Note: the PDK is modified. The flow below ran on IHP SG13G2 with a modified .lib file, in which the cells' delays, pin capacitances and power were randomly rescaled. The results are therefore not those of the original IHP SG13G2. The other PDK files (.lef, .gds, wire RC) are unchanged.

`src/rtl/dac_pkg.sv`:
```
// Shared constants, state type and saturating arithmetic for the DAC dither sequencer.
package dac_pkg;

  localparam int unsigned DAC_WIDTH = 14;
  localparam logic [DAC_WIDTH-1:0] DAC_MIDSCALE = 14'h2000;
  localparam logic [DAC_WIDTH-1:0] DAC_MAX = 14'h3FFF;

  typedef enum logic [1:0] {
    StIdle,
    StPlus,
    StMinus
  } seq_state_e;

  typedef struct packed {
    logic [DAC_WIDTH-1:0] code;
    logic                 clamped;
  } sat_result_t;

  // base +/- amp in two extra bits of signed headroom, clamped to [0, DAC_MAX].
  function automatic sat_result_t sat_add(logic [DAC_WIDTH-1:0] base,
                                          logic [DAC_WIDTH-2:0] amp,
                                          logic                 neg);
    logic signed [DAC_WIDTH+1:0] sum;
    sat_result_t res;
    if (neg) begin
      sum = $signed({2'b00, base}) - $signed({3'b000, amp});
    end else begin
      sum = $signed({2'b00, base}) + $signed({3'b000, amp});
    end
    if (sum < 0) begin
      res.code    = '0;
      res.clamped = 1'b1;
    end else if (sum > $signed({2'b00, DAC_MAX})) begin
      res.code    = DAC_MAX;
      res.clamped = 1'b1;
    end else begin
      res.code    = sum[DAC_WIDTH-1:0];
      res.clamped = 1'b0;
    end
    return res;
  endfunction

endpackage

```
`src/rtl/dac_dither_sequencer_if.sv`:
```
// Control and DAC-code signals between the SPGD controller and the dither sequencer.
interface dac_dither_sequencer_if #(
  parameter int unsigned DATA_WIDTH = 14,
  parameter int unsigned HOLD_WIDTH = 16
);

  logic                  enable;
  logic                  start;
  logic [DATA_WIDTH-1:0] base_in;
  logic [DATA_WIDTH-2:0] dither_amp;
  logic                  dither_sign;
  logic [HOLD_WIDTH-1:0] hold_cycles;
  logic [DATA_WIDTH-1:0] data_out;
  logic                  busy;
  logic                  phase;
  logic                  phase_done;
  logic                  sat;
  logic                  sign_used;

  modport master (
    output enable, start, base_in, dither_amp, dither_sign, hold_cycles,
    input  data_out, busy, phase, phase_done, sat, sign_used
  );

  modport slave (
    input  enable, start, base_in, dither_amp, dither_sign, hold_cycles,
    output data_out, busy, phase, phase_done, sat, sign_used
  );

endinterface

```
`src/rtl/dither_lfsr.sv`:
```
// 16-bit Fibonacci LFSR (taps 16,14,13,11) supplying pseudo-random dither signs.
module dither_lfsr #(
  parameter logic [15:0] SEED = 16'hACE1
) (
  input  logic clk,
  input  logic rst,
  input  logic advance,
  output logic next_lsb
);

  logic [15:0] lfsr_q;
  logic [15:0] lfsr_d;
  logic        feedback;

  always_comb begin
    feedback = lfsr_q[15] ^ lfsr_q[13] ^ lfsr_q[12] ^ lfsr_q[10];
    lfsr_d   = advance ? {lfsr_q[14:0], feedback} : lfsr_q;
  end

  // LSB the register will hold after this advance; consumed in the same cycle.
  assign next_lsb = feedback;

  always_ff @(posedge clk) begin
    if (rst) begin
      lfsr_q <= SEED;
    end else begin
      lfsr_q <= lfsr_d;
    end
  end

endmodule

```
`src/rtl/dac_dither_sequencer.sv`:
```
// SPGD dither sequencer: base+delta, base-delta, base, with per-phase strobes.
// Optional internal sign generator enabled by defining DITHER_LFSR_EN.
module dac_dither_sequencer
  import dac_pkg::*;
#(
  parameter int unsigned DATA_WIDTH = DAC_WIDTH,
  parameter int unsigned HOLD_WIDTH = 16,
  parameter logic [15:0] LFSR_SEED  = 16'hACE1
) (
  input logic                   clk,
  input logic                   rst,
  dac_dither_sequencer_if.slave bus
);

  localparam logic [HOLD_WIDTH-1:0] HoldOne = {{(HOLD_WIDTH-1){1'b0}}, 1'b1};

  seq_state_e            state_q, state_d;
  logic [DATA_WIDTH-1:0] base_q, base_d;
  logic [DATA_WIDTH-2:0] amp_q, amp_d;
  logic                  sign_q, sign_d;
  logic [HOLD_WIDTH-1:0] hold_q, hold_d;
  logic [HOLD_WIDTH-1:0] cnt_q, cnt_d;
  logic [DATA_WIDTH-1:0] data_q, data_d;
  logic                  sat_q, sat_d;
  logic                  busy_q, busy_d;
  logic                  phase_q, phase_d;
  logic                  phase_done_q, phase_done_d;
  logic [HOLD_WIDTH-1:0] hold_eff;
  logic                  sign_in;
  sat_result_t           res;

  assign hold_eff = (bus.hold_cycles == '0) ? HoldOne : bus.hold_cycles;

`ifdef DITHER_LFSR_EN
  logic start_accept;
  logic lfsr_bit;
  logic unused_dither_sign;

  assign start_accept       = (state_q == StIdle) && bus.enable && bus.start;
  assign unused_dither_sign = bus.dither_sign;

  dither_lfsr #(
    .SEED (LFSR_SEED)
  ) u_lfsr (
    .clk      (clk),
    .rst      (rst),
    .advance  (start_accept),
    .next_lsb (lfsr_bit)
  );

  assign sign_in = lfsr_bit;
`else
  logic unused_seed;

  assign unused_seed = ^LFSR_SEED;
  assign sign_in     = bus.dither_sign;
`endif

  always_comb begin
    state_d = state_q;
    base_d  = base_q;
    amp_d   = amp_q;
    sign_d  = sign_q;
    hold_d  = hold_q;
    cnt_d   = cnt_q;
    data_d  = data_q;
    sat_d   = sat_q;
    busy_d  = busy_q;
    phase_d = phase_q;
    res     = sat_add(base_q, amp_q, ~sign_q);

    unique case (state_q)
      StIdle: begin
        // Idle output follows base_in one cycle late.
        base_d  = bus.base_in;
        data_d  = bus.base_in;
        sat_d   = 1'b0;
        busy_d  = 1'b0;
        phase_d = 1'b0;
        if (bus.enable && bus.start) begin
          res     = sat_add(bus.base_in, bus.dither_amp, sign_in);
          amp_d   = bus.dither_amp;
          sign_d  = sign_in;
          hold_d  = hold_eff;
          cnt_d   = hold_eff - HoldOne;
          state_d = StPlus;
          busy_d  = 1'b1;
          data_d  = res.code;
          sat_d   = res.clamped;
        end
      end
      StPlus: begin
        if (cnt_q == '0) begin
          state_d = StMinus;
          phase_d = 1'b1;
          cnt_d   = hold_q - HoldOne;
          data_d  = res.code;
          sat_d   = res.clamped;
        end else begin
          cnt_d = cnt_q - HoldOne;
        end
      end
      StMinus: begin
        if (cnt_q == '0) begin
          state_d = StIdle;
          busy_d  = 1'b0;
          phase_d = 1'b0;
          data_d  = base_q;
          sat_d   = 1'b0;
        end else begin
          cnt_d = cnt_q - HoldOne;
        end
      end
      default: state_d = StIdle;
    endcase

    // Dropping enable discards a partial cycle and restores the latched base.
    if (!bus.enable && (state_q != StIdle)) begin
      state_d = StIdle;
      busy_d  = 1'b0;
      phase_d = 1'b0;
      data_d  = base_q;
      sat_d   = 1'b0;
    end

    phase_done_d = (state_d != StIdle) && (cnt_d == '0);
  end

  always_ff @(posedge clk) begin
    if (rst) begin
      state_q      <= StIdle;
      base_q       <= DAC_MIDSCALE;
      amp_q        <= '0;
      sign_q       <= 1'b0;
      hold_q       <= HoldOne;
      cnt_q        <= '0;
      data_q       <= DAC_MIDSCALE;
      sat_q        <= 1'b0;
      busy_q       <= 1'b0;
      phase_q      <= 1'b0;
      phase_done_q <= 1'b0;
    end else begin
      state_q      <= state_d;
      base_q       <= base_d;
      amp_q        <= amp_d;
      sign_q       <= sign_d;
      hold_q       <= hold_d;
      cnt_q        <= cnt_d;
      data_q       <= data_d;
      sat_q        <= sat_d;
      busy_q       <= busy_d;
      phase_q      <= phase_d;
      phase_done_q <= phase_done_d;
    end
  end

  assign bus.data_out   = data_q;
  assign bus.busy       = busy_q;
  assign bus.phase      = phase_q;
  assign bus.phase_done = phase_done_q;
  assign bus.sat        = sat_q;
  assign bus.sign_used  = sign_q;

endmodule

```
`src/flat_wrapper.sv`:
```
// flat-port wrapper written by rule: the top's interface ports become plain ports
module dac_dither_sequencer_flat import dac_pkg::*;
#(
  parameter int unsigned DATA_WIDTH = DAC_WIDTH,
  parameter int unsigned HOLD_WIDTH = 16,
  parameter logic [15:0] LFSR_SEED  = 16'hACE1
)
  (clk, rst, bus_enable, bus_start, bus_base_in, bus_dither_amp, bus_dither_sign, bus_hold_cycles, bus_data_out, bus_busy, bus_phase, bus_phase_done, bus_sat, bus_sign_used);
  dac_dither_sequencer_if #(.DATA_WIDTH(DATA_WIDTH), .HOLD_WIDTH(HOLD_WIDTH)) bus_i ();
  input logic clk;
  input logic rst;
  input wire logic [$bits(bus_i.enable)-1:0] bus_enable;
  input wire logic [$bits(bus_i.start)-1:0] bus_start;
  input wire logic [$bits(bus_i.base_in)-1:0] bus_base_in;
  input wire logic [$bits(bus_i.dither_amp)-1:0] bus_dither_amp;
  input wire logic [$bits(bus_i.dither_sign)-1:0] bus_dither_sign;
  input wire logic [$bits(bus_i.hold_cycles)-1:0] bus_hold_cycles;
  output wire logic [$bits(bus_i.data_out)-1:0] bus_data_out;
  output wire logic [$bits(bus_i.busy)-1:0] bus_busy;
  output wire logic [$bits(bus_i.phase)-1:0] bus_phase;
  output wire logic [$bits(bus_i.phase_done)-1:0] bus_phase_done;
  output wire logic [$bits(bus_i.sat)-1:0] bus_sat;
  output wire logic [$bits(bus_i.sign_used)-1:0] bus_sign_used;
  assign bus_i.enable = bus_enable;
  assign bus_i.start = bus_start;
  assign bus_i.base_in = bus_base_in;
  assign bus_i.dither_amp = bus_dither_amp;
  assign bus_i.dither_sign = bus_dither_sign;
  assign bus_i.hold_cycles = bus_hold_cycles;
  assign bus_data_out = bus_i.data_out;
  assign bus_busy = bus_i.busy;
  assign bus_phase = bus_i.phase;
  assign bus_phase_done = bus_i.phase_done;
  assign bus_sat = bus_i.sat;
  assign bus_sign_used = bus_i.sign_used;
  dac_dither_sequencer #(.DATA_WIDTH(DATA_WIDTH), .HOLD_WIDTH(HOLD_WIDTH), .LFSR_SEED(LFSR_SEED)) u_core (.clk(clk), .rst(rst), .bus(bus_i));
endmodule
```
`config.mk`:
```
export PLATFORM = ihp-sg13g2
export DESIGN_NAME = dac_dither_sequencer_flat
export DESIGN_NICKNAME = d
export VERILOG_FILES = /design/src/rtl/dac_pkg.sv /design/src/rtl/dac_dither_sequencer_if.sv /design/src/rtl/dither_lfsr.sv /design/src/rtl/dac_dither_sequencer.sv /design/src/flat_wrapper.sv
export SDC_FILE = /design/constraint.sdc
export NUM_CORES = 1
export LEC_CHECK = 0
export ABC_AREA = 0
export ABC_CLOCK_PERIOD_IN_PS = 2900
export BUFFER_PORTS_ARGS = -buffer_cell sg13g2_buf_2
export CAP_MARGIN = 20
export CORE_UTILIZATION = 45
export CTS_CLUSTER_DIAMETER = 40
export DETAILED_ROUTE_END_ITERATION = 10
export LIB_FILES = /design/modified/sg13g2_stdcell_typ_1p20V_25C.lib
export PLACE_DENSITY = 0.71
export SYNTH_ARGS = -nofsm -noshare
export SYNTH_HDL_FRONTEND = slang
export SYNTH_HIERARCHICAL = 1
export SYNTH_SLANG_ARGS = --single-unit
```
`constraint.sdc`:
```
create_clock -name clk -period 2.9 [get_ports clk]
set_input_delay 0.145 -clock clk [delete_from_list [all_inputs] [get_ports clk]]
set_output_delay 0.145 -clock clk [all_outputs]
set_load 0.05 [all_outputs]
```
`ihp-sg13g2_excerpts/config.mk`:
```
# Some lines of ihp-sg13g2/config.mk
# A value set with ?= is a default, which the design's own settings replace.
export DONT_USE_CELLS += \
sg13g2_lgcp_1 \
sg13g2_sighold \
sg13g2_slgcp_1 \
sg13g2_dfrbp_2
export IO_PLACER_V ?= Metal2
export IO_PLACER_H ?= Metal3
export MIN_ROUTING_LAYER    ?= Metal2
export MAX_ROUTING_LAYER    ?= Metal5
```
`ihp-sg13g2_excerpts/tech.lef`:
```
# Some lines of ihp-sg13g2/lef/sg13g2_tech.lef
LAYER Metal2
  TYPE ROUTING ;
  DIRECTION VERTICAL ;
  PITCH 0.48 ;
  WIDTH 0.20 ;
END Metal2
LAYER Metal3
  TYPE ROUTING ;
  DIRECTION HORIZONTAL ;
  PITCH 0.42 ;
  WIDTH 0.20 ;
END Metal3
LAYER Metal4
  TYPE ROUTING ;
  DIRECTION VERTICAL ;
  PITCH 0.48 ;
  WIDTH 0.20 ;
END Metal4
LAYER Metal5
  TYPE ROUTING ;
  DIRECTION HORIZONTAL ;
  PITCH 0.42 ;
  WIDTH 0.20 ;
END Metal5
# Some lines of ihp-sg13g2/lef/sg13g2_stdcell.lef
SITE CoreSite
  CLASS CORE ;
  SIZE 0.48 BY 3.78 ;
END CoreSite
```
`ihp-sg13g2_excerpts/setRC.tcl`:
```
# Some lines of ihp-sg13g2/setRC.tcl
# kohm/um and pF/um, for estimates until the routed wires are extracted.
set_layer_rc -layer Metal2 -resistance 2.53519E-03 -capacitance 1.69121E-04
set_layer_rc -layer Metal3 -resistance 1.54329E-03 -capacitance 1.82832E-04
set_layer_rc -layer Metal4 -resistance 6.31424E-04 -capacitance 1.66454E-04
set_layer_rc -layer Metal5 -resistance 6.84051E-04 -capacitance 8.57431E-05
set_wire_rc -signal -resistance 2.07259E-03 -capacitance 1.73072E-04
set_wire_rc -clock -resistance 2.48603E-03 -capacitance 1.44812E-04
```
`ihp-sg13g2_excerpts/modified/cells.lib`:
```
/* modified .lib: these are not the original PDK's values */
/* Excerpt of the modified library that the flow read. Cells: for some kinds of gate, the type with
   the most total area after synthesis of the first run. It also covers part of the worst setup path
   after layout of the first run. Delay tables are given for some arcs of that path, cut to the rows
   and columns near its slews and loads. Where several tables fit an arc's edges, the slowest sets
   its delay; tables that set no delay on this path are left out. Further tables are examples, with
   their first few index points only. Everything else is left out. */
/* /design/modified/sg13g2_stdcell_typ_1p20V_25C.lib (modified) */
library (sg13g2_stdcell_typ_1p20V_25C) {
  delay_model : table_lookup;
  capacitive_load_unit (1,pf);
  leakage_power_unit : "1pW";
  time_unit : "1ns";
  voltage_unit : "1V";
  nom_voltage : 1.2;
  power_lut_template (POWER_7x7ds1) {
    variable_1 : input_transition_time;
    variable_2 : total_output_net_capacitance;
  }
  lu_table_template (TIMING_DELAY_7x7ds1) {
    variable_1 : input_net_transition;
    variable_2 : total_output_net_capacitance;
  }
  power_lut_template (passive_POWER_7x1ds1) {
    variable_1 : input_transition_time;
  }
  cell (sg13g2_a21o_1) {
    area : 12.7008;
    pin (X) {
      direction : "output";
      function : "((A1*A2)+B1)";
      timing () {
        related_pin : "A2";
        timing_sense : positive_unate;
        timing_type : combinational;
        when : "!B1";
        cell_fall (TIMING_DELAY_7x7ds1) {
          index_1 ("0.0186, 0.0966");
          index_2 ("0.001, 0.0234");
          values ( \
            "0.068376, 0.112222", \
            "0.0896267, 0.133921" \
          );
        }
      }
    }
    pin (A1) {
      direction : "input";
      capacitance : 0.00296216;
      rise_capacitance : 0.00295388;
      fall_capacitance : 0.00297046;
    }
    pin (A2) {
      direction : "input";
      capacitance : 0.00306;
      rise_capacitance : 0.00310802;
      fall_capacitance : 0.00301198;
    }
    pin (B1) {
      direction : "input";
      capacitance : 0.00286848;
      rise_capacitance : 0.0029386;
      fall_capacitance : 0.00279837;
    }
  }
  cell (sg13g2_a21oi_1) {
    area : 9.072;
    cell_leakage_power : 185.453;
    pin (Y) {
      direction : "output";
      function : "!((A1*A2)+B1)";
      internal_power () {
        related_pin : "B1";
        rise_power (POWER_7x7ds1) {
          index_1 ("0.0186, 0.0966");
          index_2 ("0.001, 0.0234");
          values ( \
            "0.00119058, 0.00142813", \
            "0.00115902, 0.00129601" \
          );
        }
      }
    }
    pin (A1) {
      direction : "input";
      capacitance : 0.00328517;
      rise_capacitance : 0.00325465;
      fall_capacitance : 0.00331569;
    }
    pin (A2) {
      direction : "input";
      capacitance : 0.00332394;
      rise_capacitance : 0.00337444;
      fall_capacitance : 0.00327344;
    }
    pin (B1) {
      direction : "input";
      capacitance : 0.00313734;
      rise_capacitance : 0.00321419;
      fall_capacitance : 0.00306049;
    }
  }
  cell (sg13g2_and2_1) {
    area : 9.072;
    cell_leakage_power : 137.61;
    pin (X) {
      direction : "output";
      function : "(A*B)";
      timing () {
        related_pin : "A";
        timing_sense : positive_unate;
        timing_type : combinational;
        cell_rise (TIMING_DELAY_7x7ds1) {
          index_1 ("0.0186, 0.0966");
          index_2 ("0.001, 0.0234");
          values ( \
            "0.0643086, 0.13103", \
            "0.0955326, 0.163198" \
          );
        }
      }
    }
    pin (A) {
      direction : "input";
      capacitance : 0.00256799;
      rise_capacitance : 0.00256981;
      fall_capacitance : 0.00256615;
    }
    pin (B) {
      direction : "input";
      capacitance : 0.00256148;
      rise_capacitance : 0.00261539;
      fall_capacitance : 0.00250757;
    }
  }
  cell (sg13g2_buf_1) {
    area : 7.2576;
    cell_leakage_power : 115.833;
    pin (X) {
      direction : "output";
      function : "A";
      timing () {
        related_pin : "A";
        timing_sense : positive_unate;
        timing_type : combinational;
        cell_rise (TIMING_DELAY_7x7ds1) {
          index_1 ("0.0186, 0.0966, 0.174");
          index_2 ("0.001, 0.0234, 0.039");
          values ( \
            "0.0467188, 0.108396, 0.149358", \
            "0.0779958, 0.140274, 0.181302", \
            "0.0975607, 0.160532, 0.201482" \
          );
        }
      }
    }
    pin (A) {
      direction : "input";
      capacitance : 0.00201442;
      rise_capacitance : 0.00204053;
      fall_capacitance : 0.0019883;
    }
  }
  cell (sg13g2_dfrbpq_1) {
    area : 48.9888;
    cell_leakage_power : 740.248;
    pin (Q) {
      direction : "output";
      function : "IQ";
      timing () {
        related_pin : "CLK";
        timing_sense : non_unate;
        timing_type : rising_edge;
        cell_fall (TIMING_DELAY_7x7ds1) {
          index_1 ("0.0186, 0.0966, 0.174");
          index_2 ("0.0234, 0.039");
          values ( \
            "0.240486, 0.280291", \
            "0.283881, 0.323843", \
            "0.312923, 0.352842" \
          );
        }
      }
    }
    pin (CLK) {
      direction : "input";
      capacitance : 0.00312974;
      rise_capacitance : 0.00335537;
      fall_capacitance : 0.0028665;
      internal_power () {
        rise_power (passive_POWER_7x1ds1) {
          index_1 ("0.0186, 0.0966");
          values ( \
            "0.00817463, 0.00788877" \
          );
        }
      }
    }
    pin (D) {
      direction : "input";
      capacitance : 0.00160417;
      rise_capacitance : 0.00159277;
      fall_capacitance : 0.00161558;
    }
    pin (RESET_B) {
      direction : "input";
      capacitance : 0.00574793;
      rise_capacitance : 0.00575915;
      fall_capacitance : 0.00573857;
    }
    ff (IQ,IQN) {
      clear : "RESET_B'";
      clocked_on : "CLK";
      next_state : "D";
    }
  }
  cell (sg13g2_inv_1) {
    area : 5.4432;
    cell_leakage_power : 81.9042;
    pin (Y) {
      direction : "output";
      function : "!(A)";
      timing () {
        related_pin : "A";
        timing_sense : negative_unate;
        timing_type : combinational;
        cell_rise (TIMING_DELAY_7x7ds1) {
          index_1 ("0.0186, 0.0966, 0.174");
          index_2 ("0.001, 0.0234");
          values ( \
            "0.0263228, 0.108668", \
            "0.0509868, 0.163045", \
            "0.0633079, 0.206118" \
          );
        }
      }
    }
    pin (A) {
      direction : "input";
      capacitance : 0.0030395;
      rise_capacitance : 0.00309435;
      fall_capacitance : 0.00298465;
    }
  }
  cell (sg13g2_mux2_1) {
    area : 18.144;
    cell_leakage_power : 219.242;
    pin (X) {
      direction : "output";
      function : "(!S*A0)+(S*A1)";
      timing () {
        related_pin : "A0";
        timing_sense : positive_unate;
        timing_type : combinational;
        cell_rise (TIMING_DELAY_7x7ds1) {
          index_1 ("0.0186, 0.0966");
          index_2 ("0.001, 0.0234, 0.039");
          values ( \
            "0.0590995, 0.111927, 0.145133", \
            "0.0856657, 0.138743, 0.172021" \
          );
        }
      }
    }
    pin (A0) {
      direction : "input";
      capacitance : 0.00311422;
      rise_capacitance : 0.00316177;
      fall_capacitance : 0.00306665;
    }
    pin (A1) {
      direction : "input";
      capacitance : 0.00323076;
      rise_capacitance : 0.00327813;
      fall_capacitance : 0.0031834;
    }
    pin (S) {
      direction : "input";
      capacitance : 0.00565635;
      rise_capacitance : 0.00570818;
      fall_capacitance : 0.00560451;
    }
  }
  cell (sg13g2_nand2_1) {
    area : 7.2576;
    cell_leakage_power : 82.0581;
    pin (Y) {
      direction : "output";
      function : "!(A*B)";
      internal_power () {
        related_pin : "B";
        rise_power (POWER_7x7ds1) {
          index_1 ("0.0186, 0.0966, 0.174");
          index_2 ("0.001, 0.0234");
          values ( \
            "0.00115089, 0.00123794", \
            "0.00106088, 0.00115762", \
            "0.00112952, 0.00112124" \
          );
        }
      }
    }
    pin (A) {
      direction : "input";
      capacitance : 0.00222217;
      rise_capacitance : 0.00225428;
      fall_capacitance : 0.00219005;
    }
    pin (B) {
      direction : "input";
      capacitance : 0.00229315;
      rise_capacitance : 0.00238394;
      fall_capacitance : 0.00220235;
    }
  }
  cell (sg13g2_nand3b_1) {
    area : 12.7008;
    pin (Y) {
      direction : "output";
      function : "!(!A_N*B*C)";
      timing () {
        related_pin : "C";
        timing_sense : negative_unate;
        timing_type : combinational;
        cell_fall (TIMING_DELAY_7x7ds1) {
          index_1 ("0.3294, 0.6408");
          index_2 ("0.001, 0.0234");
          values ( \
            "0.122747, 0.291917", \
            "0.152927, 0.365004" \
          );
        }
      }
    }
    pin (A_N) {
      direction : "input";
      capacitance : 0.00171137;
      rise_capacitance : 0.00173444;
      fall_capacitance : 0.00168829;
    }
    pin (B) {
      direction : "input";
      capacitance : 0.00228928;
      rise_capacitance : 0.00237067;
      fall_capacitance : 0.00220788;
    }
    pin (C) {
      direction : "input";
      capacitance : 0.00230218;
      rise_capacitance : 0.00239559;
      fall_capacitance : 0.00220877;
    }
  }
  cell (sg13g2_nor2_1) {
    area : 7.2576;
    cell_leakage_power : 82.9235;
    pin (Y) {
      direction : "output";
      function : "!(A+B)";
    }
    pin (A) {
      direction : "input";
      capacitance : 0.00310149;
      rise_capacitance : 0.00307242;
      fall_capacitance : 0.00313056;
    }
    pin (B) {
      direction : "input";
      capacitance : 0.00297744;
      rise_capacitance : 0.00305263;
      fall_capacitance : 0.00290225;
    }
  }
  cell (sg13g2_nor4_1) {
    area : 10.8864;
    pin (Y) {
      direction : "output";
      function : "!(A+B+C+D)";
      timing () {
        related_pin : "C";
        timing_sense : negative_unate;
        timing_type : combinational;
        cell_rise (TIMING_DELAY_7x7ds1) {
          index_1 ("0.0966, 0.174, 0.3294");
          index_2 ("0.001, 0.0234");
          values ( \
            "0.141017, 0.452849", \
            "0.160715, 0.481247", \
            "0.189385, 0.538522" \
          );
        }
      }
    }
    pin (A) {
      direction : "input";
      capacitance : 0.00304648;
      rise_capacitance : 0.00301145;
      fall_capacitance : 0.00308151;
    }
    pin (B) {
      direction : "input";
      capacitance : 0.00306306;
      rise_capacitance : 0.00305375;
      fall_capacitance : 0.00307236;
    }
    pin (C) {
      direction : "input";
      capacitance : 0.00303178;
      rise_capacitance : 0.00304589;
      fall_capacitance : 0.00301765;
    }
    pin (D) {
      direction : "input";
      capacitance : 0.00288924;
      rise_capacitance : 0.00298295;
      fall_capacitance : 0.00279554;
    }
  }
  cell (sg13g2_o21ai_1) {
    area : 9.072;
    cell_leakage_power : 170.964;
    pin (Y) {
      direction : "output";
      function : "!((A1+A2)*B1)";
      timing () {
        related_pin : "A1";
        timing_sense : negative_unate;
        timing_type : combinational;
        cell_rise (TIMING_DELAY_7x7ds1) {
          index_1 ("0.0186, 0.0966");
          index_2 ("0.001, 0.0234, 0.039");
          values ( \
            "0.0554784, 0.18561, 0.274717", \
            "0.0791391, 0.212507, 0.301848" \
          );
        }
      }
    }
    pin (A1) {
      direction : "input";
      capacitance : 0.00357384;
      rise_capacitance : 0.00367203;
      fall_capacitance : 0.00347566;
    }
    pin (A2) {
      direction : "input";
      capacitance : 0.00354104;
      rise_capacitance : 0.00373919;
      fall_capacitance : 0.00334288;
    }
    pin (B1) {
      direction : "input";
      capacitance : 0.00340221;
      rise_capacitance : 0.0034976;
      fall_capacitance : 0.00330682;
    }
  }
  cell (sg13g2_or2_1) {
    area : 9.072;
    cell_leakage_power : 140.172;
    pin (X) {
      direction : "output";
      function : "(A+B)";
    }
    pin (A) {
      direction : "input";
      capacitance : 0.00266625;
      rise_capacitance : 0.00265604;
      fall_capacitance : 0.00267645;
    }
    pin (B) {
      direction : "input";
      capacitance : 0.00248089;
      rise_capacitance : 0.00253688;
      fall_capacitance : 0.00242489;
    }
  }
  cell (sg13g2_or4_1) {
    area : 14.5152;
    pin (X) {
      direction : "output";
      function : "(A+B+C+D)";
      timing () {
        related_pin : "A";
        timing_sense : positive_unate;
        timing_type : combinational;
        cell_fall (TIMING_DELAY_7x7ds1) {
          index_1 ("0.0966, 0.174, 0.3294");
          index_2 ("0.001, 0.0234");
          values ( \
            "0.269888, 0.380309", \
            "0.293877, 0.405093", \
            "0.329662, 0.443612" \
          );
        }
      }
    }
    pin (A) {
      direction : "input";
      capacitance : 0.00279488;
      rise_capacitance : 0.0028091;
      fall_capacitance : 0.00278065;
    }
    pin (B) {
      direction : "input";
      capacitance : 0.00269692;
      rise_capacitance : 0.00273483;
      fall_capacitance : 0.00265902;
    }
    pin (C) {
      direction : "input";
      capacitance : 0.00266154;
      rise_capacitance : 0.0027166;
      fall_capacitance : 0.00260649;
    }
    pin (D) {
      direction : "input";
      capacitance : 0.00257287;
      rise_capacitance : 0.0026855;
      fall_capacitance : 0.00246025;
    }
  }
  cell (sg13g2_tiehi) {
    area : 7.2576;
    cell_leakage_power : 62.1307;
    pin (L_HI) {
      direction : "output";
      function : "1";
    }
  }
  cell (sg13g2_xnor2_1) {
    area : 14.5152;
    cell_leakage_power : 255.145;
    pin (Y) {
      direction : "output";
      function : "!(A^B)";
    }
    pin (A) {
      direction : "input";
      capacitance : 0.00489096;
      rise_capacitance : 0.00491983;
      fall_capacitance : 0.00486208;
    }
    pin (B) {
      direction : "input";
      capacitance : 0.00442683;
      rise_capacitance : 0.00444536;
      fall_capacitance : 0.0044083;
    }
  }
  cell (sg13g2_xor2_1) {
    area : 14.5152;
    pin (X) {
      direction : "output";
      function : "(A^B)";
      timing () {
        related_pin : "B";
        timing_sense : non_unate;
        timing_type : combinational;
        cell_fall (TIMING_DELAY_7x7ds1) {
          index_1 ("0.0186, 0.0966, 0.174");
          index_2 ("0.001, 0.0234");
          values ( \
            "0.0468527, 0.160981", \
            "0.0820951, 0.211356", \
            "0.104092, 0.255857" \
          );
        }
      }
    }
    pin (A) {
      direction : "input";
      capacitance : 0.00499838;
      rise_capacitance : 0.00505788;
      fall_capacitance : 0.00493889;
    }
    pin (B) {
      direction : "input";
      capacitance : 0.00446798;
      rise_capacitance : 0.00453859;
      fall_capacitance : 0.00439737;
    }
  }
}
```
(results with the modified .lib)
Word level (Yosys, flattened, before mapping)
Index checks and enable logic that the tools add are counted.
- register bits: 80
- bits of input ports: 48
- add/subtract/negate cells: 7
- $lt $le $gt $ge: 4
- equality and inequality tests: 6
- multiplexer cells: 31
- reduce and logical (&&, ||, !) cells: 18
- operators by type and width (kind ; count):
    $mux 16 ; 8
    $mux 15 ; 4
    $mux 14 ; 4
    $logic_not 16->1 ; 3
    $pmux 16 s3 ; 1
    $sub 16x1->16 const B ; 3
    $pmux 14 s3 ; 1
    $gt 16x15->1 const B ; 2
    $lt 16x1->1 const B ; 2
    $add 14x13->15 ; 2
    $sub 14x13->15 ; 2
    $mux 2 ; 4
    $ne 3x1->1 const B ; 2
    $pmux 1 s3 ; 2
    $pmux 2 s3 ; 1
    $reduce_and 3->1 ; 2
    $reduce_bool 2->1 ; 3
    $mux 1 ; 5
    $ne 2x1->1 const B ; 2
    $reduce_and 2->1 ; 2
    $reduce_bool 4->1 ; 1
    $logic_and 1x1->1 ; 3
    $reduce_bool 3->1 ; 1
    $eq 2x1->1 const B ; 1
    5 further kinds ; 5

Logic depth before layout (Yosys ltp)
Gate-level depths: netlist of the first run.
- depth in word-level cells: 10
- gate-level depth with buffers: 16
- mapped depth without buffers: 11

Least setup slack after synthesis of the first run
OpenSTA, ideal clock, no wires.
- path kind: reg2reg
- from: reg u_core.hold_q[0]
- to: reg u_core.phase_done_q (netlist: u_core/bus.phase_done)
- setup time: 0.163 ns
- data arrival time: 1.997 ns
- required time: 2.737 ns
- path slack: 0.740 ns
- cell stages (with the launch flop): 15
- path buffers: 3
- period minus slack after synthesis: 2.160 ns
- cells stage by stage: dfrbpq_1 buf_2 or4_1 buf_1 nor4_1 nand3b_1 buf_1 nor4_1 nand2b_1 nor2_1 xor2_1 a21o_1 nor4_1 nand4_1 nor4_2
- cells in the longest elaborated chain, start to end: 5
- ends and longest elaborated chain (what ; line ; text):
    start: declaration ; dac_dither_sequencer.sv:21 ; logic [HOLD_WIDTH-1:0] hold_q, hold_d;
    start signal: assignment ; dac_dither_sequencer.sv:135 ; hold_q <= HoldOne;
    start signal: assignment ; dac_dither_sequencer.sv:147 ; hold_q <= hold_d;
    $sub 16x1->16 ; dac_dither_sequencer.sv:96 ; cnt_d = hold_q - HoldOne;
    $mux 16 ; dac_dither_sequencer.sv:93 ; if (cnt_q == '0) begin
    $pmux 16 s3 ; dac_dither_sequencer.sv:72 ; unique case (state_q)
    $logic_not 16->1 ; dac_dither_sequencer.sv:126 ; phase_done_d = (state_d != StIdle) && (cnt_d == '0);
    $logic_and 1x1->1 ; dac_dither_sequencer.sv:126 ;
    end signal: assignment ; dac_dither_sequencer.sv:153 ; phase_done_q <= phase_done_d;
    end: declaration ; dac_dither_sequencer.sv:27 ; logic phase_done_q, phase_done_d;
No other way between the ends.
A chain may end at the register's enable or synchronous reset.

Worst setup path in the final report of the first run
Ends and elaborated chain as after synthesis.

Cells and area after synthesis of the first run, for the excerpt's cell types
- instances and area (cell ; count ; total area (um^2)):
    dfrbpq_1 ; 80 ; 3919.1
    nand2_1 ; 175 ; 1270.1
    a21oi_1 ; 129 ; 1170.3
    o21ai_1 ; 121 ; 1097.7
    buf_1 ; 113 ; 820.1
    nor2_1 ; 112 ; 812.9
    xnor2_1 ; 33 ; 479.0
    xor2_1 ; 21 ; 304.8
    a21o_1 ; 23 ; 292.1
    inv_1 ; 49 ; 266.7
    and2_1 ; 29 ; 263.1
    nor4_1 ; 16 ; 174.2
    or2_1 ; 15 ; 136.1
    or4_1 ; 5 ; 72.6
    mux2_1 ; 3 ; 54.4
    nand3b_1 ; 3 ; 38.1
    tiehi ; 1 ; 7.3
    types not in the excerpt (17) ; 268 ; 2918.1
    all cells ; 1196 ; 14096.6

Slew, load and delay along the final worst setup path of the first run
Extracted parasitics: loads include the wires, and delays are computed at the effective capacitance, not at the whole load.
- path kind: reg2reg
- clock arrival at the launching flip-flop: 0.2672 ns
- arc by arc (cell ; arc ; transitions ; wire delay to the input (ns) ; input slew (ns) ; load (pF) ; cell delay (ns)):
    dfrbpq_1 ; CLK->Q ; rise->fall ; 0.0000 ; 0.0248 ; 0.0311 ; 0.2634
    or4_1 ; A->X ; fall->fall ; 0.0004 ; 0.1160 ; 0.0194 ; 0.3666
    nor4_1 ; D->Y ; fall->rise ; 0.0002 ; 0.1241 ; 0.0174 ; 0.3509
    nand3b_1 ; C->Y ; rise->fall ; 0.0004 ; 0.3950 ; 0.0065 ; 0.1730
    nor4_1 ; C->Y ; fall->rise ; 0.0001 ; 0.1082 ; 0.0099 ; 0.2680
    nand2b_1 ; B->Y ; rise->fall ; 0.0001 ; 0.2561 ; 0.0093 ; 0.1348
    nor2_1 ; B->Y ; fall->rise ; 0.0001 ; 0.0903 ; 0.0065 ; 0.1064
    xor2_1 ; B->X ; rise->fall ; 0.0000 ; 0.0935 ; 0.0075 ; 0.1181
    a21o_1 ; A2->X ; fall->fall ; 0.0001 ; 0.0867 ; 0.0089 ; 0.1025
    nor4_1 ; D->Y ; fall->rise ; 0.0001 ; 0.0303 ; 0.0101 ; 0.2142
    nand4_1 ; D->Y ; rise->fall ; 0.0002 ; 0.2576 ; 0.0064 ; 0.1834
    nor4_2 ; C->Y ; fall->rise ; 0.0000 ; 0.1215 ; 0.0026 ; 0.1506
- data arrival time: 2.7008 ns
- required time: 3.0053 ns
- path slack: 0.3045 ns

(results with the modified .lib)
==> impl_metrics.ini, run 1 <==
[clock_tree]
clock_sinks = 80
cts_tree = done
insertion_delay_ns = 0.27
cts_setup_buffers = 0
clk_pin_slew_worst_paths_ns = 0.03
cts-root-buf = buf_8
cts_hold_buffers = 0
cts-buffers-inserted = 17
clock_tree.buffer_depth = 2
cts-resized-gates = 0
cts_max_level = 4

[setup_path]
critical_path_peak_fanout = 6
slowest_delay_ns = 0.37
crit_chain = or4_1, nor4_1, nand3b_1, nor4_1, nand2b_1, nor2_1, xor2_1, a21o_1, nor4_1, nand4_1, nor4_2
path_common_cell = nor4_1
crit_required_ns = 3.01
slowest_stage = or4_1
crit_type = reg2reg
arrival_ns = 2.70
critPathLaunchType = flop
end_kind = flop

[floorplan]
design.die.area_mm2 = 0.0449
initial_core_util_pct = 45.9
io_pins = 67
fp.dieH_um = 212
core_mm2 = 0.0307
die_w_um = 212
rows = 46
nWellTaps = 0

[power_and_ir_drop]
clkPwrFrac_pct = 34.8
power_density_mw_per_mm2 = 184
vdd_drop_max_mv = 12.0
internal_power_uw = 1980
power.static_leakage_uw = 1.10
comb_power_share_pct = 22.5
power_frac_seq_pct = 42.6
finalPower_uw = 2890
switching_share_pct = 31.3
switchingPower_uw = 905

[drt]
drtIter0Drc = 624
wl_metal4_mm = 1.63
num_vias = 8650
wl_metal3_mm = 17.1
ant_nets = 0
drc_errors = 0
avgRoutedWirePerCell_um = 26.4
routed_via_density = 6.57
wl_mm = 34.7
drt-pass1-iter-count = 4
wirelength_metal2_mm = 16.0

[finish]
layout-drive-gt1-share_pct = 6.76
nFillCells = 1885
fin_util_pct = 51.0
fin_area_mm2 = 0.0157
nets = 1367
num_antenna_cells = 0
syn_to_final_growth_pct = 11.2

[timing]
whs_ns = 0.0500
setup_tns_ns = 0
relSlewSlack_pct = 80.6
rsz0062_at_grt = false
clock_skew_ns = 0.00454
setup_viol = 0
worst_slew_pin_slew_ns = 0.485
drv_fanout = 1
min_period_over_period_pct = 89.5
fin_crit_ns = 2.60
clock.fmax_ghz = 0.385
hold_viol_final = 0
slew_viol_final = 0

[yosys]
ys_types = 34
syn_avg_cell_area_um2 = 11.8
synth_area_leaders = dfrbpq_1 (28%), nand2_1 (9.0%), a21oi_1 (8.3%)
yosys_warnings = 4
synth.most_common_cell = nand2_1
synth_top_area_share_pct = 27.8
yosys-top-cells-count = nand2_1 (175), a21oi_1 (129), o21ai_1 (121), buf_1 (113), nor2_1 (112)
synth_cells = 1196
synth_top_area_cell = dfrbpq_1
ys_seq_area_share_pct = 27.8
synth_flop_cell = dfrbpq_1
syn_area_mm2 = 0.0141
ys_ff_latch = 80

[global_routing]
grt_start_max_net_pins = 17
first_global_vias = 8647
grt.overflow.total = 0
track_usage_pct = 10.4
grt_pass1_wl_mm = 55.2
antenna_found_initial = 0

[placed_design]
dpl-instance-area_mm2 = 0.0149
dp_hpwl_mm = 27.9
gp_congestion = 0.513
portBuffers = 66

[min_path]
hold_class = in2reg

[job]
max_cap_viol_count = 0

[outcome]
status = finished, violations left
failed_checks = fanout limit
## power by group through the flow
stage	Sequential [uW]	Clock, uW	Combinational (uW)
after floorplan	1250	0	440
after CTS	1230	1020	639
after detailed placement	1240	0	632
final	1230	1010	651
after global routing	1240	1070	726
after global placement	1240	0	625
## layout make-up
type | count | area, um2 | share of cell area (%)
multi-input combinational | 941 | 8950 | 57.1
sequential | 80 | 3920 | 25.0
tie | 80 | 581 | 3.70
timing repair buffer | 150 | 1210 | 7.71
inverter | 49 | 267 | 1.70
clock buffer | 17 | 749 | 4.78
## per-stage QoR
step                      instances  setup slack [ns]
after floorplan                1275             0.740
after global placement         1300             0.501
after detailed placement       1300             0.416
after CTS                      1317             0.365
after global routing           1317             0.129
final                          1317             0.305
## cells by family (layout without fill, tap and decap cells)
kind of cell,count (synthesis),after routing,synth area share (%)
compound gates,341,341,24.3
xor+xnor,54,54,5.56
buf+inv,174,216,8.66
flops,80,80,27.8
mux,4,4,0.656
other cells,1,80,0.0515
simple gates,542,542,33.0
## layout by cell type, fill, tap and decap left out, drive strengths merged, types with 5 or more instances in the layout
cell    count
a21oi     129
dfrbpq     80
a22oi      33
nand4      22
or3         7
a21o       23
nand3      33
and2       29
o21ai     121
and4       10
or4         5
tiehi      80
xnor2      33
or2        15
nand2b     36
nor4       19
inv        49
buf       167
nand2     175
nor2b      30
and3        5
nor2      114
a221oi     35
xor2       21
nor3       39
## flip-flops by register name (all words and copies together) (netlist names)
name / flops
u_core/bus.phase_done: 1
u_core/bus.data_out: 14
u_core/bus.sat: 1
u_core/state_q: 2
u_core/bus.sign_used: 1
u_core/amp_q: 13
u_core/bus.phase: 1
u_core/base_q: 14
u_core/cnt_q: 16
u_core/hold_q: 16
u_core/bus.busy: 1
## routing by layer
layer | vias to the layer above | part of all wire [%] | GRT usage [%]
Metal1 | 4334 | - | -
Metal3 | 328 | 49 | 18.2
Metal2 | 3984 | 46 | 23.8
Metal5 | - | 0.029 | 0
Metal4 | 4 | 4.7 | 0.275
## final timing paths
check	startpoint	to	slack [ns]	depth (start not counted)
worst max-delay path	u_core/hold_q[0]$_SDFFE_PP1P_	u_core/bus.phase_done$_SDFF_PP0_	0.30	11
worst min-delay path	bus_hold_cycles[12]	u_core/hold_q[12]$_SDFFE_PP0P_	0.05	3
worst max register to register	u_core/hold_q[0]$_SDFFE_PP1P_	u_core/bus.phase_done$_SDFF_PP0_	0.30	11
worst min register to register	u_core/hold_q[8]$_SDFFE_PP0P_	u_core/hold_q[8]$_SDFFE_PP0P_	0.31	2
## critical path, delay by kind of cell (launching register included)
family	cells	cell delay, ns
AND/OR/NAND/NOR	9	1.94
XOR/XNOR	1	0.12
flip-flops	1	0.26
AO/OA/AOI/OAI	1	0.10
(Power assumes the default switching activity.)
==> inputs of run 2 (changes only) <==
- MAX_ROUTING_LAYER: unset -> Metal4
- TNS_END_PERCENT: unset -> 5
(results with the modified .lib)
==> impl_metrics.ini, run 2 (synthesis gave the netlist of run 1 again) <==
[outcome]
status = finished, violations left
failed_checks = fanout limit

[power_and_ir_drop]
switchingPower_uw = 906
comb_power_share_pct = 22.6
clkPwrFrac_pct = 34.8
vdd_drop_max_mv = 11.9
power_frac_seq_pct = 42.6
power_density_mw_per_mm2 = 184
power.static_leakage_uw = 1.10
switching_share_pct = 31.3
internal_power_uw = 1980

[setup_path]
path_common_cell = nor4_1
reg2reg_depth = 11
reg2reg_setup_slack_ns = 0.34
crit_required_ns = 3.01
crit_type = reg2reg
crit_chain = or4_1, nor4_1, nand3b_1, nor4_1, nand2b_1, nor2_1, xor2_1, a21o_1, nor4_1, nand4_1, nor4_2
startpoint = u_core/hold_q[0]$_SDFFE_PP1P_
arrival_ns = 2.67
end_kind = flop
crit_end = u_core/bus.phase_done$_SDFF_PP0_
critPathLaunchType = flop
slowest_delay_ns = 0.37
r2r_end = u_core/bus.phase_done$_SDFF_PP0_
rr_startpoint = u_core/hold_q[0]$_SDFFE_PP1P_
critical_path_peak_fanout = 6
slowest_stage = or4_1

[placed_design]
gp_congestion = 0.636
portBuffers = 66
preCtsSetupSlack_ns = 0.416
dp_cells = 1300
dp_hpwl_mm = 27.9
dpl-instance-area_mm2 = 0.0149

[floorplan]
fp.dieH_um = 212
nWellTaps = 0
rows = 46
io_pins = 67
die_w_um = 212
design.die.area_mm2 = 0.0449
core_mm2 = 0.0307
initial_core_util_pct = 45.9

[finish]
fin_area_mm2 = 0.0157
nets = 1367
num_antenna_cells = 0
final_common_cell = nand2_1
syn_to_final_growth_pct = 11.2
nFillCells = 1885
largestRegisters = u_core/cnt_q x16, u_core/hold_q x16
mostFrequentLayoutCells = nand2_1 (175), a21oi_1 (129), o21ai_1 (121), nor2_1 (112), buf_1 (84)
layout-drive-gt1-share_pct = 6.76
fin_cells = 1317

[drt]
ant_nets = 0
routed_via_density = 6.55
wirelength_metal2_mm = 15.9
avgRoutedWirePerCell_um = 26.4
wl_metal3_mm = 17.2
wl_mm = 34.8
drc_errors = 0
drtIter0Drc = 592
drt-pass1-iter-count = 5
wl_metal4_mm = 1.71
num_vias = 8625

[clock_tree]
clock_tree.buffer_depth = 2
cts_setup_buffers = 0
cts_tree = done
cts-buffers-inserted = 17
cts_hold_buffers = 0
insertion_delay_ns = 0.27
cts-resized-gates = 0
cts_max_level = 4
cts-root-buf = buf_8
clock_sinks = 80
clk_pin_slew_worst_paths_ns = 0.03

[timing]
setup_viol = 0
min_period_over_period_pct = 88.3
clock_skew_ns = 0.00629
worst_slack_ns = 0.340
clock.fmax_ghz = 0.391
rsz0062_at_grt = false
hold_viol_final = 0
fin_crit_ns = 2.56
whs_ns = 0.0484
worst_slew_pin_slew_ns = 0.506
drv_fanout = 1
slew_viol_final = 0
relSlewSlack_pct = 79.8
setup_tns_ns = 0

[job]
max_cap_viol_count = 0

[global_routing]
track_usage_pct = 14.5
grt_start_max_net_pins = 17
antenna_found_initial = 0
first_global_vias = 8706
grt.overflow.total = 0
grt_pass1_wl_mm = 55.4

[min_path]
hold_class = in2reg
## run 2: critical path, delay by kind of cell (launching register included)
kind,cells,cell delay [ns]
AOI/OAI and AO/OA,1,0.10
DFF,1,0.27
xor gates and xnor gates,1,0.12
and+or+nand+nor,9,1.91
## run 2: area by class of cell
cell class / count / area (um2) / share of cell area [%]
Clock buffer: 17 / 749 / 4.78
Inverter: 49 / 267 / 1.70
Multi-Input combinational cell: 941 / 8950 / 57.1
Sequential cell: 80 / 3920 / 25.0
Tie cell: 80 / 581 / 3.70
Timing Repair Buffer: 150 / 1210 / 7.71
## run 2: how the worst min path moves through the flow
stage / from / endpoint / slack (ns) / depth (start not counted)
detailed placement: u_core/hold_q[8]$_SDFFE_PP0P_ / u_core/hold_q[8]$_SDFFE_PP0P_ / 0.31 / 2
floorplan: bus_hold_cycles[10] / u_core/hold_q[10]$_SDFFE_PP0P_ / 0.24 / 2
global route: bus_hold_cycles[12] / u_core/hold_q[12]$_SDFFE_PP0P_ / 0.02 / 3
CTS: bus_hold_cycles[3] / u_core/hold_q[3]$_SDFFE_PP0P_ / 0.04 / 3
global placement: u_core/hold_q[8]$_SDFFE_PP0P_ / u_core/hold_q[8]$_SDFFE_PP0P_ / 0.31 / 2
finish: bus_hold_cycles[12] / u_core/hold_q[12]$_SDFFE_PP0P_ / 0.05 / 3
## run 2: power by group through the flow
stage | Sequential (uW) | Combinational [uW] | Clock [uW]
2_1_floorplan | 1250 | 440 | 0
3_3_place_gp | 1240 | 625 | 0
3_5_place_dp | 1240 | 632 | 0
4_1_cts | 1230 | 639 | 1020
5_1_grt | 1240 | 726 | 1070
6_report | 1230 | 652 | 1010
## run 2: routing by layer
| metal | global-route usage, % | part of all wire (%) |
|---|---|---|
| Metal2 | 23.6 | 46 |
| Metal3 | 18.3 | 49 |
| Metal5 | - | 0 |
| Metal4 | 0.364 | 4.9 |
## run 2: metrics by stage
stage,power [uW],util (%)
after global routing,3030,51.0
after floorplan,1690,-
final,2890,51.0
after detailed placement,1870,48.6
after CTS,2890,51.0
after global placement,1860,48.6
==> inputs of run 3 (changes only) <==
- CELL_PAD_IN_SITES_DETAIL_PLACEMENT: unset -> 1
- CELL_PAD_IN_SITES_GLOBAL_PLACEMENT: unset -> 2
- CORE_MARGIN: unset -> 18
- CORE_UTILIZATION: 45 -> 38
- PLACE_DENSITY: 0.71 -> 0.91
(results with the modified .lib)
==> impl_metrics.ini, run 3 (synthesis gave the netlist of run 1 again) <==
[setup_path]
critical_path_peak_fanout = 7
crit_required_ns = 3.01
startpoint = u_core/cnt_q[0]$_SDFF_PP0_
rr_startpoint = u_core/cnt_q[0]$_SDFF_PP0_
crit_type = reg2reg
arrival_ns = 2.72
end_kind = flop
critPathLaunchType = flop

[timing]
clock_skew_ns = 0.0362
clock.fmax_ghz = 0.383
drv_fanout = 1
min_period_over_period_pct = 90.0
worst_slack_ns = 0.290
whs_ns = 0.0333
worst_slew_pin_slew_ns = 0.487
relSlewSlack_pct = 80.6
fin_crit_ns = 2.61
setup_viol = 0
hold_viol_final = 0
rsz0062_at_grt = false
setup_tns_ns = 0
slew_viol_final = 0

[drt]
drt-pass1-iter-count = 5
wl_mm = 39.7
ant_nets = 0
drtIter0Drc = 518
num_vias = 8521
drc_errors = 0
avgRoutedWirePerCell_um = 30.0
routed_via_density = 6.44

[clock_tree]
cts-resized-gates = 0
clock_tree.buffer_depth = 2
cts_max_level = 4
insertion_delay_ns = 0.29
cts_tree = done
cts-root-buf = buf_8
cts_setup_buffers = 0
cts-buffers-inserted = 17
clk_pin_slew_worst_paths_ns = 0.03
clock_sinks = 80

[power_and_ir_drop]
power_frac_seq_pct = 42.2
power.static_leakage_uw = 1.32
power_density_mw_per_mm2 = 185
finalPower_uw = 2920
internal_power_uw = 1990
switchingPower_uw = 935
clkPwrFrac_pct = 34.6
switching_share_pct = 32.0
comb_power_share_pct = 23.1
vdd_drop_max_mv = 3.00

[finish]
num_antenna_cells = 0
final_common_cell = nand2_1
mostFrequentLayoutCells = nand2_1 (175), a21oi_1 (129), o21ai_1 (121), nor2_1 (112), buf_1 (86)
fin_area_mm2 = 0.0158
nFillCells = 2810
layout-drive-gt1-share_pct = 6.72
largestRegisters = u_core/cnt_q x16, u_core/hold_q x16
nets = 1374
syn_to_final_growth_pct = 11.9

[floorplan]
core_mm2 = 0.0363
design.die.area_mm2 = 0.0523
initial_core_util_pct = 38.9
nWellTaps = 0
die_w_um = 229
rows = 50
io_pins = 67
fp.dieH_um = 229

[placed_design]
portBuffers = 66
preCtsSetupSlack_ns = 0.360
dp_hpwl_mm = 32.5
gp_congestion = 0.625
dpl-instance-area_mm2 = 0.0149

[global_routing]
antenna_found_initial = 0
first_global_vias = 9163
grt.overflow.total = 0
track_usage_pct = 14.2
grt_start_max_net_pins = 17
grt_pass1_wl_mm = 62.2

[outcome]
status = finished, violations left
failed_checks = fanout limit

[min_path]
worstHoldStart = rst
hold_class = in2reg

[job]
max_cap_viol_count = 0
## run 3: per-stage QoR
stage / cells / util (%)
2_1_floorplan: 1275 / -
3_3_place_gp: 1302 / 41.2
3_5_place_dp: 1302 / 41.2
4_1_cts: 1319 / 43.2
5_1_grt: 1324 / 43.5
6_report: 1324 / 43.5
## run 3: final timing paths
check | endpoint | slack (ns) | cells past startpoint
max | u_core/bus.phase_done$_SDFF_PP0_ | 0.29 | 12
min | u_core/hold_q[15]$_SDFFE_PP0P_ | 0.03 | 2
max reg2reg | u_core/bus.phase_done$_SDFF_PP0_ | 0.29 | 12
min reg2reg | u_core/hold_q[8]$_SDFFE_PP0P_ | 0.31 | 2
## run 3: final cells by class
cell class | count | area [um2] | share of cell area, %
multi-input cells | 941 | 8950 | 56.8
clock buffers | 17 | 749 | 4.75
repair buffers | 157 | 1300 | 8.27
inverters | 49 | 267 | 1.69
flip-flops and latches | 80 | 3920 | 24.9
tie cells | 80 | 581 | 3.68
## run 3: layer usage
layer   share of wire, %  wire [um]  vias to the layer above  GRT usage (%)
Metal4               2.5        986                        0          0.176
Metal1                 -          -                     4350              -
Metal2                49      19500                     3991           23.6
Metal5                 0          0                        -              -
Metal3                49      19300                      180           17.8
## run 3: critical path, cell delays in order, from the launching register on
cell and delay (ns):
dfrbpq_1 0.25, or4_1 0.36, nor4_2 0.31, and4_1 0.26, nand2b_1 0.20, nand2_1 0.17, buf_1 0.17, o21ai_1 0.07
nor2_1 0.11, nand3_1 0.12, nor4_2 0.12, nand4_1 0.16, nor4_2 0.12
## run 3: repair_timing
action,in CTS,in global routing
hold endpoints to repair,0,5
setup endpoints to repair,0,0
hold buffers,0,5
## run 3: power groups by stage
stage / Combinational, uW / Sequential [uW] / Clock (uW)
after CTS: 663 / 1230 / 1020
after global placement: 644 / 1240 / 0
final: 676 / 1230 / 1010
after detailed placement: 658 / 1240 / 0
after floorplan: 440 / 1250 / 0
after global routing: 759 / 1240 / 1090
